===== src/rtl/riscv_if_id_queue_pkg.sv =====
// Shared IF/ID pipeline definitions: default widths, the canonical bubble
// instruction and the fetch-entry record passed from fetch to decode.
package riscv_if_id_queue_pkg;

    localparam int unsigned XLEN_DEFAULT = 32;
    localparam int unsigned ILEN_DEFAULT = 32;

    // addi x0, x0, 0 -- architecturally a no-op, used as the decode bubble.
    localparam logic [31:0] NOP_INST_DEFAULT = 32'h0000_0013;

    // One fetched instruction as seen by decode.
    typedef struct packed {
        logic [XLEN_DEFAULT-1:0] pc;
        logic [ILEN_DEFAULT-1:0] inst;
        logic                    fault;
    } fetch_entry_t;

endpackage


===== src/rtl/riscv_fetch_queue_ram.sv =====
// Entry storage for the IF/ID fetch queue: DEPTH words, one synchronous
// write port and one asynchronous read port so the head entry is visible
// in the same cycle its pointer changes.
module riscv_fetch_queue_ram #(
    parameter int unsigned       DEPTH      = 4,
    parameter int unsigned       WIDTH      = 65,
    parameter logic [WIDTH-1:0]  RESET_WORD = '0,
    localparam int unsigned      AW         = $clog2(DEPTH)
) (
    input  logic             clk,
    input  logic             rst,
    input  logic             we_i,
    input  logic [AW-1:0]    waddr_i,
    input  logic [WIDTH-1:0] wdata_i,
    input  logic [AW-1:0]    raddr_i,
    output logic [WIDTH-1:0] rdata_o
);

    logic [WIDTH-1:0] mem_q [DEPTH];

    // Reset scrubs every word to the bubble pattern; otherwise write at tail.
    always_ff @(posedge clk) begin
        if (rst) begin
            for (int i = 0; i < int'(DEPTH); i++) begin
                mem_q[i] <= RESET_WORD;
            end
        end else if (we_i) begin
            mem_q[waddr_i] <= wdata_i;
        end
    end

    assign rdata_o = mem_q[raddr_i];

endmodule


===== src/rtl/riscv_if_id_queue.sv =====
// Decoupled IF/ID stage: a circular fetch queue with valid/ready on both
// sides. Fetch can run ahead of a stalled decoder by up to DEPTH entries;
// when the queue is empty decode sees a NOP bubble at PC 0.
module riscv_if_id_queue
    import riscv_if_id_queue_pkg::*;
#(
    parameter int unsigned      XLEN     = XLEN_DEFAULT,
    parameter int unsigned      ILEN     = ILEN_DEFAULT,
    parameter int unsigned      DEPTH    = 4,
    parameter logic [ILEN-1:0]  NOP_INST = ILEN'(NOP_INST_DEFAULT),
    localparam int unsigned     CW       = $clog2(DEPTH + 1)
) (
    input  logic            clk,
    input  logic            rst,
    input  logic            flush,
    input  logic            in_valid,
    output logic            in_ready,
    input  logic [XLEN-1:0] in_pc,
    input  logic [ILEN-1:0] in_inst,
    input  logic            in_fault,
    output logic            out_valid,
    input  logic            out_ready,
    output logic [XLEN-1:0] out_pc,
    output logic [ILEN-1:0] out_inst,
    output logic [XLEN-1:0] out_pc_plus4,
    output logic            out_fault,
    output logic [CW-1:0]   count
);

    localparam int unsigned AW = $clog2(DEPTH);
    localparam int unsigned EW = XLEN + ILEN + 1;

    // Entry layout in storage: {pc, inst, fault}.
    localparam logic [EW-1:0] EMPTY_WORD = {{XLEN{1'b0}}, NOP_INST, 1'b0};

    logic [AW-1:0] head_q, head_d;
    logic [AW-1:0] tail_q, tail_d;
    logic [CW-1:0] count_q, count_d;

    logic          enq;
    logic          deq;
    logic [EW-1:0] wr_word;
    logic [EW-1:0] rd_word;
    logic [XLEN-1:0] rd_pc;
    logic [ILEN-1:0] rd_inst;
    logic            rd_fault;

    // Handshake terms come only from registered occupancy, so there is no
    // combinational path from out_ready to in_ready.
    assign in_ready  = (count_q != CW'(DEPTH));
    assign out_valid = (count_q != '0);
    assign enq       = in_valid & in_ready;
    assign deq       = out_valid & out_ready;
    assign count     = count_q;

    assign wr_word = {in_pc, in_inst, in_fault};

    riscv_fetch_queue_ram #(
        .DEPTH      (DEPTH),
        .WIDTH      (EW),
        .RESET_WORD (EMPTY_WORD)
    ) u_ram (
        .clk     (clk),
        .rst     (rst),
        .we_i    (enq & ~flush),
        .waddr_i (tail_q),
        .wdata_i (wr_word),
        .raddr_i (head_q),
        .rdata_o (rd_word)
    );

    assign rd_pc    = rd_word[EW-1 -: XLEN];
    assign rd_inst  = rd_word[ILEN:1];
    assign rd_fault = rd_word[0];

    // Head presentation: real entry when occupied, canonical bubble otherwise.
    always_comb begin
        out_pc    = '0;
        out_inst  = NOP_INST;
        out_fault = 1'b0;
        if (out_valid) begin
            out_pc    = rd_pc;
            out_inst  = rd_inst;
            out_fault = rd_fault;
        end
    end

    // Sequential PC; carry out of XLEN is intentionally dropped.
    assign out_pc_plus4 = out_pc + XLEN'(4);

    // Pointer/occupancy next state; flush wins over any same-cycle handshake.
    always_comb begin
        head_d  = head_q;
        tail_d  = tail_q;
        count_d = count_q;
        if (flush) begin
            head_d  = '0;
            tail_d  = '0;
            count_d = '0;
        end else begin
            if (enq) begin
                tail_d = tail_q + AW'(1);
            end
            if (deq) begin
                head_d = head_q + AW'(1);
            end
            if (enq && !deq) begin
                count_d = count_q + CW'(1);
            end else if (!enq && deq) begin
                count_d = count_q - CW'(1);
            end
        end
    end

    // Control registers; reset behaves like a flush.
    always_ff @(posedge clk) begin
        if (rst) begin
            head_q  <= '0;
            tail_q  <= '0;
            count_q <= '0;
        end else begin
            head_q  <= head_d;
            tail_q  <= tail_d;
            count_q <= count_d;
        end
    end

endmodule


===== config.mk =====
export PLATFORM = ihp-sg13g2
export DESIGN_NAME = riscv_if_id_queue
export DESIGN_NICKNAME = d
export VERILOG_FILES = /design/src/rtl/riscv_if_id_queue_pkg.sv /design/src/rtl/riscv_fetch_queue_ram.sv /design/src/rtl/riscv_if_id_queue.sv
export SDC_FILE = /design/constraint.sdc
export NUM_CORES = 1
export LEC_CHECK = 0
export ABC_AREA = 1
export BUFFER_PORTS_ARGS = -buffer_cell sg13g2_buf_2
export CAP_MARGIN = 20
export CORE_MARGIN = 18
export CORE_UTILIZATION = 52
export CTS_CLUSTER_DIAMETER = 30
export CTS_CLUSTER_SIZE = 7
export DETAILED_ROUTE_END_ITERATION = 8
export PLACE_DENSITY = 0.77
export REMOVE_ABC_BUFFERS = 1
export SYNTH_ARGS = -nofsm -noshare
export SYNTH_HDL_FRONTEND = slang
export SYNTH_SLANG_ARGS = --single-unit
export TNS_END_PERCENT = 50

===== constraint.sdc =====
create_clock -name clk -period 3.1 [get_ports clk]
set_clock_uncertainty 0.2 [all_clocks]
set_input_delay 0.155 -clock clk [delete_from_list [all_inputs] [get_ports clk]]
set_output_delay 0.155 -clock clk [all_outputs]
set_load 0.02 [all_outputs]

[Word level (Yosys, flattened, before mapping)]
Memory sizes are Yosys's and may differ from the RTL's. A register that Yosys moved wholly into a read port is not among the register bits.
Index checks and enable logic that the tools add are counted.
Storage, ports and cells
  flip-flop bits (word level): 7
  bits in writable memories: 260
  input port bits: 70
  output and inout port bits: 102
  logic and storage cells: 37
  memories: 1
Operators by class
  add/sub/neg operators: 5
  eq/ne operators: 1
  muxes and demuxes: 15
  bitwise operators: 4
  reduce and logical (&&, ||, !) cells: 8
Memories
  u_ram.mem_q: depth 4, width 65, rd ports 1, clocked after Yosys merged registers in 1, write ports 4, RTL line riscv_fetch_queue_ram.sv:19  | logic [WIDTH-1:0] mem_q [DEPTH];
Operator list (count)
  $mux W65: 1
  $reduce_or A65 Y1: 1
  $mux W32: 2
  $add A32 B3 Y32 const B: 1
  $mux W1: 7
  $mux W2: 3
  $mux W3: 2
  $add A2 B1 Y2 const B: 2
  $add A3 B1 Y3 const B: 1
  $and A1 B1 Y1: 3
  $ne A3 B3 Y1 const B: 1
  $reduce_bool A3 Y1: 1
  $sub A3 B1 Y3 const B: 1
  $logic_and A1 B1 Y1: 2
  $logic_not A1 Y1: 2
  $reduce_bool A2 Y1: 1
  $reduce_or A2 Y1: 1
  $not A1 Y1: 1

[Longest topological paths before layout]
Gate-level depths: netlist (run 1).
  word-level depth: 8
  mapped depth: 15
  mapped depth without buffers: 14

[Modules after synthesis]
Synthesis (run 1) repeated with hierarchy kept, for this count alone.
Second synthesis, totals
  cell total of the unflattened synthesis: 1744
  area total of the unflattened synthesis: 25752.9 um2
Modules (own cells, without submodules)
  riscv_fetch_queue_ram: instances 1, cells an instance 1506, area each 23485.0 um2, seq. area each 12737.1 um2
  riscv_if_id_queue: instances 1, cells an instance 238, area each 2267.9 um2, seq. area each 342.9 um2

[Worst setup path before layout (run 1)]
Ideal clock, no wire load.
  path kind: register -> output
  start: register with a tool-made name
  end: output out_pc_plus4[0]
  arrival time: 2.100 ns
  required time: 2.745 ns
  path slack: 0.645 ns
  stages on the path, launching flop included: 13
  buffers on the path: 10
  path through: dfrbpq_1 > buf_16 > buf_4 > buf_1 > buf_1 > buf_1 > buf_1 > buf_1 > buf_1 > buf_1 > a21o_1 > a21oi_1 > buf_1
RTL lines
  end: declaration: RTL line riscv_if_id_queue.sv:25  | output logic [XLEN-1:0] out_pc_plus4,

==> run metrics, run 1 <==
Area Growth Syn to Fin=42.8%; endpoint class of the critical path=primary output; register area=13,200 sq um; Die ar.=63,700 sq um; Distinct cells, synth=31; synthesized flop and latch total=269; Slew headroom=81.6%; CP bufs+invs=7; Leak Pwr=0.992 uW; Core Region=45,700 sq um; Final Hold Fails=0; total iterations of the first detailed-routing run=4; unrepaired setup endpoints after global routing=true; Starting Density=53.2%; fillcell total=1,843; CTS Sinks=269; n_diodes=0; CTS buffer count=95; Worst path max stage delay=0.26 ns; Die X=252 um; Metal3 wire len=22.5 mm; max-fanout violation count=1; global-route wire length before repair=86.7 mm; Reg2Reg Setup Slack=0.51 ns; Tapcell Cnt=0; cells on worst reg2reg path=10; vias in the first global route=13,100; Combinational Power Share=4.1%; 1st-iter DRT viols=774; post-route cell area=34,700 sq um; grt total ovfl=0; part of the cycle the worst path needs=99.0%; startpoint types=register; syn_area_per_cell=15.2 sq um; failing checks=max-fanout violations; CTS root buf=buf_8; Final #Nets=2,357; Crit path max-delay family=simple AND/OR/NAND/NOR gates; Final setup viols=0; largest net degree at the start of global routing=17; clock share of power=55.3%; FP Rows=56; Clk Latency, worst-skew pair=0.39 ns; Min-Delay Path Depth=2; min-delay src=u_ram.mem_q[1][32]; CTS max path bufs=3; Routed WL per cell=23.6 um; RR Endpoint=u_ram.mem_q[0][62]; fraction of layout cells with a size suffix above 1=15.6%; Crit path arrival time=2.71 ns; Req. time, crit path=2.74 ns; die height=252 um; clock-pin slew of the registers on the worst-case setup and hold paths=0.02 ns; Ports=172; weighted congestion at the end of routability-driven global placement=0.532; vias per std cell=5.51; Power, Total=11,900 uW; Setup WS pre-CTS=-0.0327 ns; critical path class=register to primary output; DRT Metal2 WL=30.2 mm; TritonCTS clock tree=built; HPWL after DPL=40.0 mm; All-Layer GR Usage=11.2%; sequential power share=40.6%; min cycle time layout=3.07 ns; pwr dens=343 nW/um^2; HP Class=register to register; # DRC=0; Multi-input gate area=9240 sq um; R2R Path Start=count[0]; wire length on Metal4=2.58 mm; Worst Max-Slew Pin Slew=0.462 ns; crit path cell chain=buf_1, buf_8, a21oi_1, o21ai_1, nand2_2, inv_1, nand4_1, buf_2, nor3_2, nand4_1, buf_4, nor3_2, nand4_1, buf_2, nor3_2, nand3_1, nand2_1, nand2_1, buf_2; # port buffers=171; warnings from Yosys=1; Int Power=9900 uW; worst vdd ir=7120 uV; outcome=complete, but fails checks; Switching Share=16.9%; Synth Cell Area=24,300 sq um; Max Slew Vio Count=0; detailed-route via count=12,900; remaining antenna violation count after routing=0; sw power=2010 uW; Setup WS post-layout=0.0302 ns; register area share after synthesis=54.2%; Crit Path Max Fanout=8; Max Freq=0.326 GHz; htree depth=4; max capacitance violation total=0; initial antenna violation count=0; Routed WL=55.4 mm; slowest CP cell=dfrbpq_2; placed cell areas=28,200 sq um; Gate Count Post-Synth=1,600; worst hold path endpoint=u_ram.mem_q[1][32]
## state kept, by name (all words and copies together) (netlist names), named ones only
register     count
tail_q           2
u_ram.mem_q    260
count            3
head_q           2
## cell usage after synthesis (all sizes together)
| master | instances | area (sq um) |
|---|---|---|
| nor3 | 17 | 212 |
| buf | 115 | 918 |
| o21ai | 327 | 2970 |
| and4 | 1 | 14.5 |
| xnor2 | 14 | 203 |
| nand4 | 6 | 65.3 |
| nand2 | 235 | 1710 |
| tiehi | 1 | 7.26 |
| and2 | 2 | 18.1 |
| dfrbpq | 269 | 13200 |
| nand3 | 111 | 1010 |
| inv | 184 | 1030 |
| nor2 | 70 | 515 |
| a22oi | 14 | 152 |
| nor2b | 5 | 45.4 |
| a21o | 45 | 572 |
| a221oi | 1 | 14.5 |
| xor2 | 6 | 87.1 |
| a21oi | 93 | 849 |
| nand2b | 84 | 762 |
## worst min-delay path, cell delays in order, from the launching register on
cell and delay, ns:
dfrbpq_1 0.17, nand2_1 0.04, o21ai_1 0.04
## per-layer routing
metal   global-route usage, %  share of wire [%]  up-vias
Metal5                      0                  0        -
Metal4                  0.473                4.7        0
Metal3                   16.6                 41      408
Metal2                   29.1                 55     5848
Metal1                      -                  -     6638
## placed cells by master, fill, tap and decap left out, types with 14 or more instances in the layout
master         instances
a21oi_1               89
dlygate4sd3_1         71
a21o_1                45
nand3_1              111
nand2b_1              84
buf_1                162
dfrbpq_1             267
buf_2                192
inv_2                 17
buf_16                98
o21ai_1              327
a22oi_1               14
buf_8                 20
nor2_1                64
nand2_1              229
inv_1                200
tiehi                269
xnor2_1               14
## worst max-delay path by stage
stage          startpoint           endpoint  slack [ns]  cells past startpoint
2_1_floorplan    count[0]  u_ram.mem_q[1][0]       -1.65                      9
3_3_place_gp     register   out_pc_plus4[30]        0.10                     15
3_5_place_dp     register   out_pc_plus4[29]       -0.03                     14
4_1_cts          register   out_pc_plus4[29]        0.01                     18
5_1_grt          register   out_pc_plus4[30]       -0.17                     19
6_report         register   out_pc_plus4[30]        0.03                     19
## cell type report
| cell class | count | area share [%] |
|---|---|---|
| clock buffers | 111 | 13.6 |
| multi-input cells | 1031 | 26.6 |
| inverters | 184 | 2.96 |
| repair buffers | 437 | 12.5 |
| flip-flops and latches | 269 | 37.9 |
| clock inverters | 41 | 0.804 |
| tie cells | 269 | 5.62 |
## logic make-up after synthesis
family / Yosys count / synth area share (%)
buffers and inverters: 299 / 8.00
XOR/XNOR: 20 / 1.19
AND/OR/NAND/NOR: 531 / 17.9
flip-flops: 269 / 54.2
AO/OA/AOI/OAI: 480 / 18.7
other: 1 / 0.0298
## timing repair
| action | in CTS | in global routing |
|---|---|---|
| gates cloned | 0 | 0 |
| hold endpoints to repair | 269 | 0 |
| hold buffers | 71 | 0 |
| setup buffers | 11 | 17 |
| setup endpoints to repair | 16 | 14 |
| pin swaps | 5 | 19 |
| resized for setup | 9 | 38 |
## stage by stage
stage / hold slack [ns] / instances / utilization, % / TNS (ns)
2_1_floorplan: 0.0581 / 1753 / - / -261.00
3_3_place_gp: 0.0745 / 2091 / 61.6 / 0
3_5_place_dp: 0.0784 / 2091 / 61.6 / -0.0514
4_1_cts: 0.0809 / 2325 / 75.3 / 0
5_1_grt: 0.0896 / 2342 / 76.0 / -0.910
6_report: 0.0817 / 2342 / 76.0 / 0
## power by group through the flow
stage / Combinational, uW / Clock [uW] / Sequential, uW
finish: 483 / 6590 / 4840
detailed placement: 405 / 0 / 4870
global route: 538 / 6780 / 4840
floorplan: 230 / 0 / 4860
global placement: 398 / 0 / 4860
CTS: 465 / 6600 / 4830
Power figures use the tool's default switching activity.
==> run 2: changes to the inputs <==
--- a/config.mk
+++ b/config.mk
@@ -8,6 +8,7 @@
 export ABC_AREA = 1
 export BUFFER_PORTS_ARGS = -buffer_cell sg13g2_buf_2
 export CAP_MARGIN = 20
+export CORE_ASPECT_RATIO = 1.2
 export CORE_MARGIN = 18
 export CORE_UTILIZATION = 52
 export CTS_CLUSTER_DIAMETER = 30
==> run 2 against run 1 <==
Total power up 0.16%; largest cell class unchanged; critical endpoint is now out_pc_plus4[9]; the run still ends with max-fanout violations unresolved; worst setup slack better by 0.020 ns; die area up 0.10%.
==> run metrics, run 2 (synthesis results as in run 1) <==
outcome=complete, but fails checks; failing checks=max-fanout violations; pwr dens=344 nW/um^2; remaining antenna violation count after routing=0; Max Slew Vio Count=0; Multi-input gate area=9250 sq um; clock-pin slew of the registers on the worst-case setup and hold paths=0.02 ns; Core Region=46,100 sq um; Crit path arrival time=2.69 ns; initial antenna violation count=0; max FFs per register=260; endpoint class of the critical path=primary output; Crit Path Max Fanout=8; Clk Latency, worst-skew pair=0.39 ns; Tapcell Cnt=0; 1st-iter DRT viols=958; CTS max path bufs=3; Routed WL=58.8 mm; unrepaired setup endpoints after global routing=true; TritonCTS clock tree=built; CTS root buf=buf_8; CTS buffer count=89; vias per std cell=5.62; min cycle time layout=3.05 ns; # DRC=0; Die ar.=63,700 sq um; Slew headroom=81.4%; fillcell total=1,942; Req. time, crit path=2.74 ns; grt total ovfl=0; vias in the first global route=13,000; Ports=172; fraction of layout cells with a size suffix above 1=15.0%; part of the cycle the worst path needs=98.4%; FP Rows=62; die height=273 um; Leak Pwr=1.00 uW; Die X=233 um; n_diodes=0; Setup WS pre-CTS=0.0444 ns; Setup WS post-layout=0.0503 ns; CTS Sinks=269; htree depth=4; most common cell after layout, fill and taps aside=o21ai_1; Final #Nets=2,356; detailed-route via count=13,200; critical path class=register to primary output; total iterations of the first detailed-routing run=5; max capacitance violation total=0; HPWL after DPL=42.2 mm; Final Hold Fails=0; HP Class=register to register; commonest non-fill, non-tap cells in the layout=o21ai_1 (327), tiehi (269), dfrbpq_1 (267), nand2_1 (230), inv_1 (201); Max Freq=0.328 GHz; Routed WL per cell=25.1 um; Final setup viols=0; # port buffers=171; global-route wire length before repair=89.6 mm; Setup TNS=0 ns; startpoint types=register; weighted congestion at the end of routability-driven global placement=0.492; worst vdd ir=8530 uV; post-layout util=75.3%; largest net degree at the start of global routing=17; largest reg by FF count=u_ram.mem_q; Worst Max-Slew Pin Slew=0.467 ns; Starting Density=52.7%; Area Growth Syn to Fin=42.7%; register area=13,200 sq um; All-Layer GR Usage=12.0%; max-fanout violation count=1
-- run 2: cell count changes in the layout (fill, tap and decap cells not counted), sizes merged --
cell         change
inv              -6
dlygate4sd3      -1
buf              +7
-- run 2: metrics by stage --
stage	cells	area [sq um]	total power, uW	hold WS, ns
global placement	2095	28200	5270	0.0750
CTS	2332	34500	11900	0.0859
detailed placement	2095	28200	5280	0.0787
global route	2342	34700	12200	0.0911
floorplan	1753	25400	5090	0.0581
finish	2342	34700	11900	0.0836
-- run 2: what timing repair did --
item | 4_1_cts | 5_1_grt
pin swaps | 8 | 16
hold buffers | 70 | 0
hold endpoints to repair | 269 | 0
resized for setup | 7 | 30
setup buffers | 20 | 10
endpoints found under the setup margin | 12 | 14
-- run 2: area by class of cell --
type,instances,share of cell area [%]
flip-flops and latches,269,38.0
repair buffers,442,12.4
clock buffers,112,13.8
multi-input cells,1031,26.6
inverters,184,2.96
clock inverters,35,0.643
tie cells,269,5.62
-- run 2: path summary, 6_finish.rpt --
kind / from / endpoint / slack (ns) / cells past startpoint
setup / recovery: register / out_pc_plus4[9] / 0.05 / 24
hold / removal: u_ram.mem_q[0][46] / u_ram.mem_q[0][46] / 0.08 / 2
setup reg to reg: count[0] / u_ram.mem_q[2][22] / 0.41 / 13
hold reg to reg: u_ram.mem_q[0][46] / u_ram.mem_q[0][46] / 0.08 / 2
-- run 2: report_power, final --
part | internal, uW | switching (uW)
logic | 174 | 314
clock network | 4940 | 1660
registers | 4810 | 28.0
-- run 2: metal layers --
metal	wire length, um	GRT usage (%)	up-vias
Metal5	0	0	-
Metal2	32800	33.3	6030
Metal4	4090	0.824	0
Metal3	21900	15.9	504
Metal1	-	-	6639
-- run 2: critical path: stages, from the launching register on --
cell      delay, ns
dfrbpq_2       0.22
buf_8          0.09
inv_8          0.03
buf_8          0.08
a21oi_2        0.07
o21ai_1        0.10
a21oi_2        0.13
nand4_1        0.12
buf_2          0.11
buf_1          0.07
buf_1          0.07
buf_1          0.06
buf_1          0.07
buf_1          0.07
buf_1          0.08
buf_1          0.08
buf_1          0.07
buf_1          0.07
buf_1          0.06
buf_1          0.06
buf_1          0.09
nor2_2         0.09
nor2_2         0.09
nor2_2         0.19
buf_8          0.13
==> run 3: changes to the inputs <==
==> constraint.sdc (replaced) <==
create_clock -name clk -period 2.9 [get_ports clk]
set_clock_uncertainty 0.2 [all_clocks]
set_input_delay 0.145 -clock clk [delete_from_list [all_inputs] [get_ports clk]]
set_output_delay 0.145 -clock clk [all_outputs]
set_load 0.02 [all_outputs]
==> run 3 against run 2 <==
The flow finishes with violations (max-fanout violations, negative setup slack); global-route usage is essentially flat; combinational power rose by 9.0%; register-to-register slack lost 0.03 ns; utilization grew 0.36 points; non-clock buffer count rose by 32; via count rose by 1.1%; routed wire length down 0.62%; worst setup slack got worse by 0.15 ns; largest power group unchanged.
==> run metrics, run 3 (synthesis results as in run 1) <==
worst hold path endpoint=u_ram.mem_q[1][13]; n_diodes=0; clock-pin slew of the registers on the worst-case setup and hold paths=0.02 ns; HP Class=register to register; grt total ovfl=0; 1st-iter DRT viols=1,018; largest reg by FF count=u_ram.mem_q; register area=13,200 sq um; Final #Nets=2,384; All-Layer GR Usage=11.9%; Die X=233 um; # DRC=0; die height=273 um; startpoint types=register; CTS root buf=buf_8; Multi-input gate area=9270 sq um; Leak Pwr=1.01 uW; Final Hold Fails=0; Slew headroom=86.1%; Fin Hold WS=0.0859 ns; largest net degree at the start of global routing=17; Cell Count, Final, Fillers Out=2,370; Worst Max-Slew Pin Slew=0.350 ns; weighted congestion at the end of routability-driven global placement=0.490; Routed WL per cell=24.7 um; Final setup viols=6; fraction of layout cells with a size suffix above 1=15.8%; min-delay src=u_ram.mem_q[1][13]; Min-Delay Path Depth=2; Max Slew Vio Count=0; min cycle time layout=3.00 ns; pwr dens=361 nW/um^2; CTS Sinks=269; outcome=complete, but fails checks; vias in the first global route=13,100; Crit Path Max Fanout=8; TritonCTS clock tree=built; Reg2Reg Setup Slack=0.38 ns; critical path class=register to primary output; Area Growth Syn to Fin=43.4%; worst vdd ir=19,600 uV; Max Freq=0.334 GHz; htree depth=4; vias per std cell=5.62; initial antenna violation count=0; HPWL after DPL=41.8 mm; global-route wire length before repair=89.8 mm; R2R Path Start=count[1]; Die ar.=63,700 sq um; max capacitance violation total=0; detailed-route via count=13,300; max-fanout violation count=1; Core Region=46,100 sq um; total iterations of the first detailed-routing run=4; part of the cycle the worst path needs=103%; Ports=172; endpoint class of the critical path=primary output; Crit path arrival time=2.65 ns; unrepaired setup endpoints after global routing=true; Req. time, crit path=2.56 ns; Starting Density=52.7%; CTS max path bufs=3; cells on worst reg2reg path=13; fillcell total=1,860; CTS buffer count=85; failing checks=max-fanout violations, negative setup slack; RR Endpoint=u_ram.mem_q[2][23]; most common cell after layout, fill and taps aside=o21ai_1; post-layout util=75.6%; remaining antenna violation count after routing=0; commonest non-fill, non-tap cells in the layout=o21ai_1 (327), tiehi (269), dfrbpq_1 (267), nand2_1 (228), buf_2 (199); FP Rows=62; # port buffers=171; DP Cell Count=2,101; max FFs per register=260; Clk Latency, worst-skew pair=0.39 ns; Setup WS post-layout=-0.0976 ns; Routed WL=58.4 mm; Tapcell Cnt=0
## run 3: changes by cell type in the layout (fill, tap and decap cells not counted), moves of 2 or more
cell and delta:
nor2_1 -5, buf_2 +11, buf_1 +16, inv_2 +7, buf_8 -9, nand2_2 +2, nor2_2 +5, inv_1 -5
nand2_1 -2, buf_4 +5, dlygate4sd3_1 +2
## run 3: worst max path at each step
stage                                   end  slack, ns  cells past startpoint
after CTS                  out_pc_plus4[31]      -0.03                     18
after global placement     out_pc_plus4[30]       0.03                     15
after detailed placement   out_pc_plus4[28]      -0.06                     14
after global routing       out_pc_plus4[27]      -0.19                     17
final                      out_pc_plus4[27]       -0.1                     17
after floorplan           u_ram.mem_q[1][0]      -1.85                      9
## run 3: final cells by class
cell class	count	area share [%]
Clock buffer	105	13.3
Clock inverter	38	0.733
Inverter	184	2.95
Multi-Input combinational cell	1031	26.6
Sequential cell	269	37.8
Tie cell	269	5.60
Timing Repair Buffer	474	13.1
## run 3: report_power, final
part / switching, uW / internal (uW)
sequential: 30.4 / 5140
combinational: 337 / 195
clock: 1750 / 5140
## run 3: worst max-delay path, cell delays in order, from the launching register on
cell	delay [ns]
dfrbpq_2	0.26
inv_8	0.06
buf_2	0.11
nand2b_1	0.05
nand3_1	0.15
a21oi_2	0.14
nand4_1	0.14
buf_2	0.12
nor3_2	0.14
nand4_1	0.15
buf_4	0.13
nor3_2	0.10
nand4_1	0.12
buf_4	0.11
nor3_2	0.15
buf_1	0.12
xor2_1	0.10
buf_2	0.11
## run 3: per-stage QoR
stage | total power [uW] | worst slack, ns | TNS [ns] | cell area, sq um
4_1_cts | 12600 | -0.0331 | -0.0850 | 34800
5_1_grt | 12900 | -0.185 | -1.32 | 34900
3_3_place_gp | 5630 | 0.0316 | 0 | 28200
2_1_floorplan | 5440 | -1.85 | -309.60 | 25400
6_report | 12600 | -0.0976 | -0.449 | 34900
3_5_place_dp | 5640 | -0.0629 | -0.100 | 28200
## run 3: per-layer routing
layer   up-vias  global-route usage (%)  wire length (um)
Metal1     6683                       -                 -
Metal2     6036                    33.1             32400
Metal3      591                    16.0             21800
Metal4        2                   0.844              4190
Metal5        -                       0                 6
## run 3: repair_timing
item | 4_1_cts | 5_1_grt
hold endpoints to repair | 269 | 0
hold buffers | 72 | 0
setup buffers | 59 | 10
resized for setup | 24 | 25
pin swaps | 18 | 13
setup endpoints to repair | 18 | 19
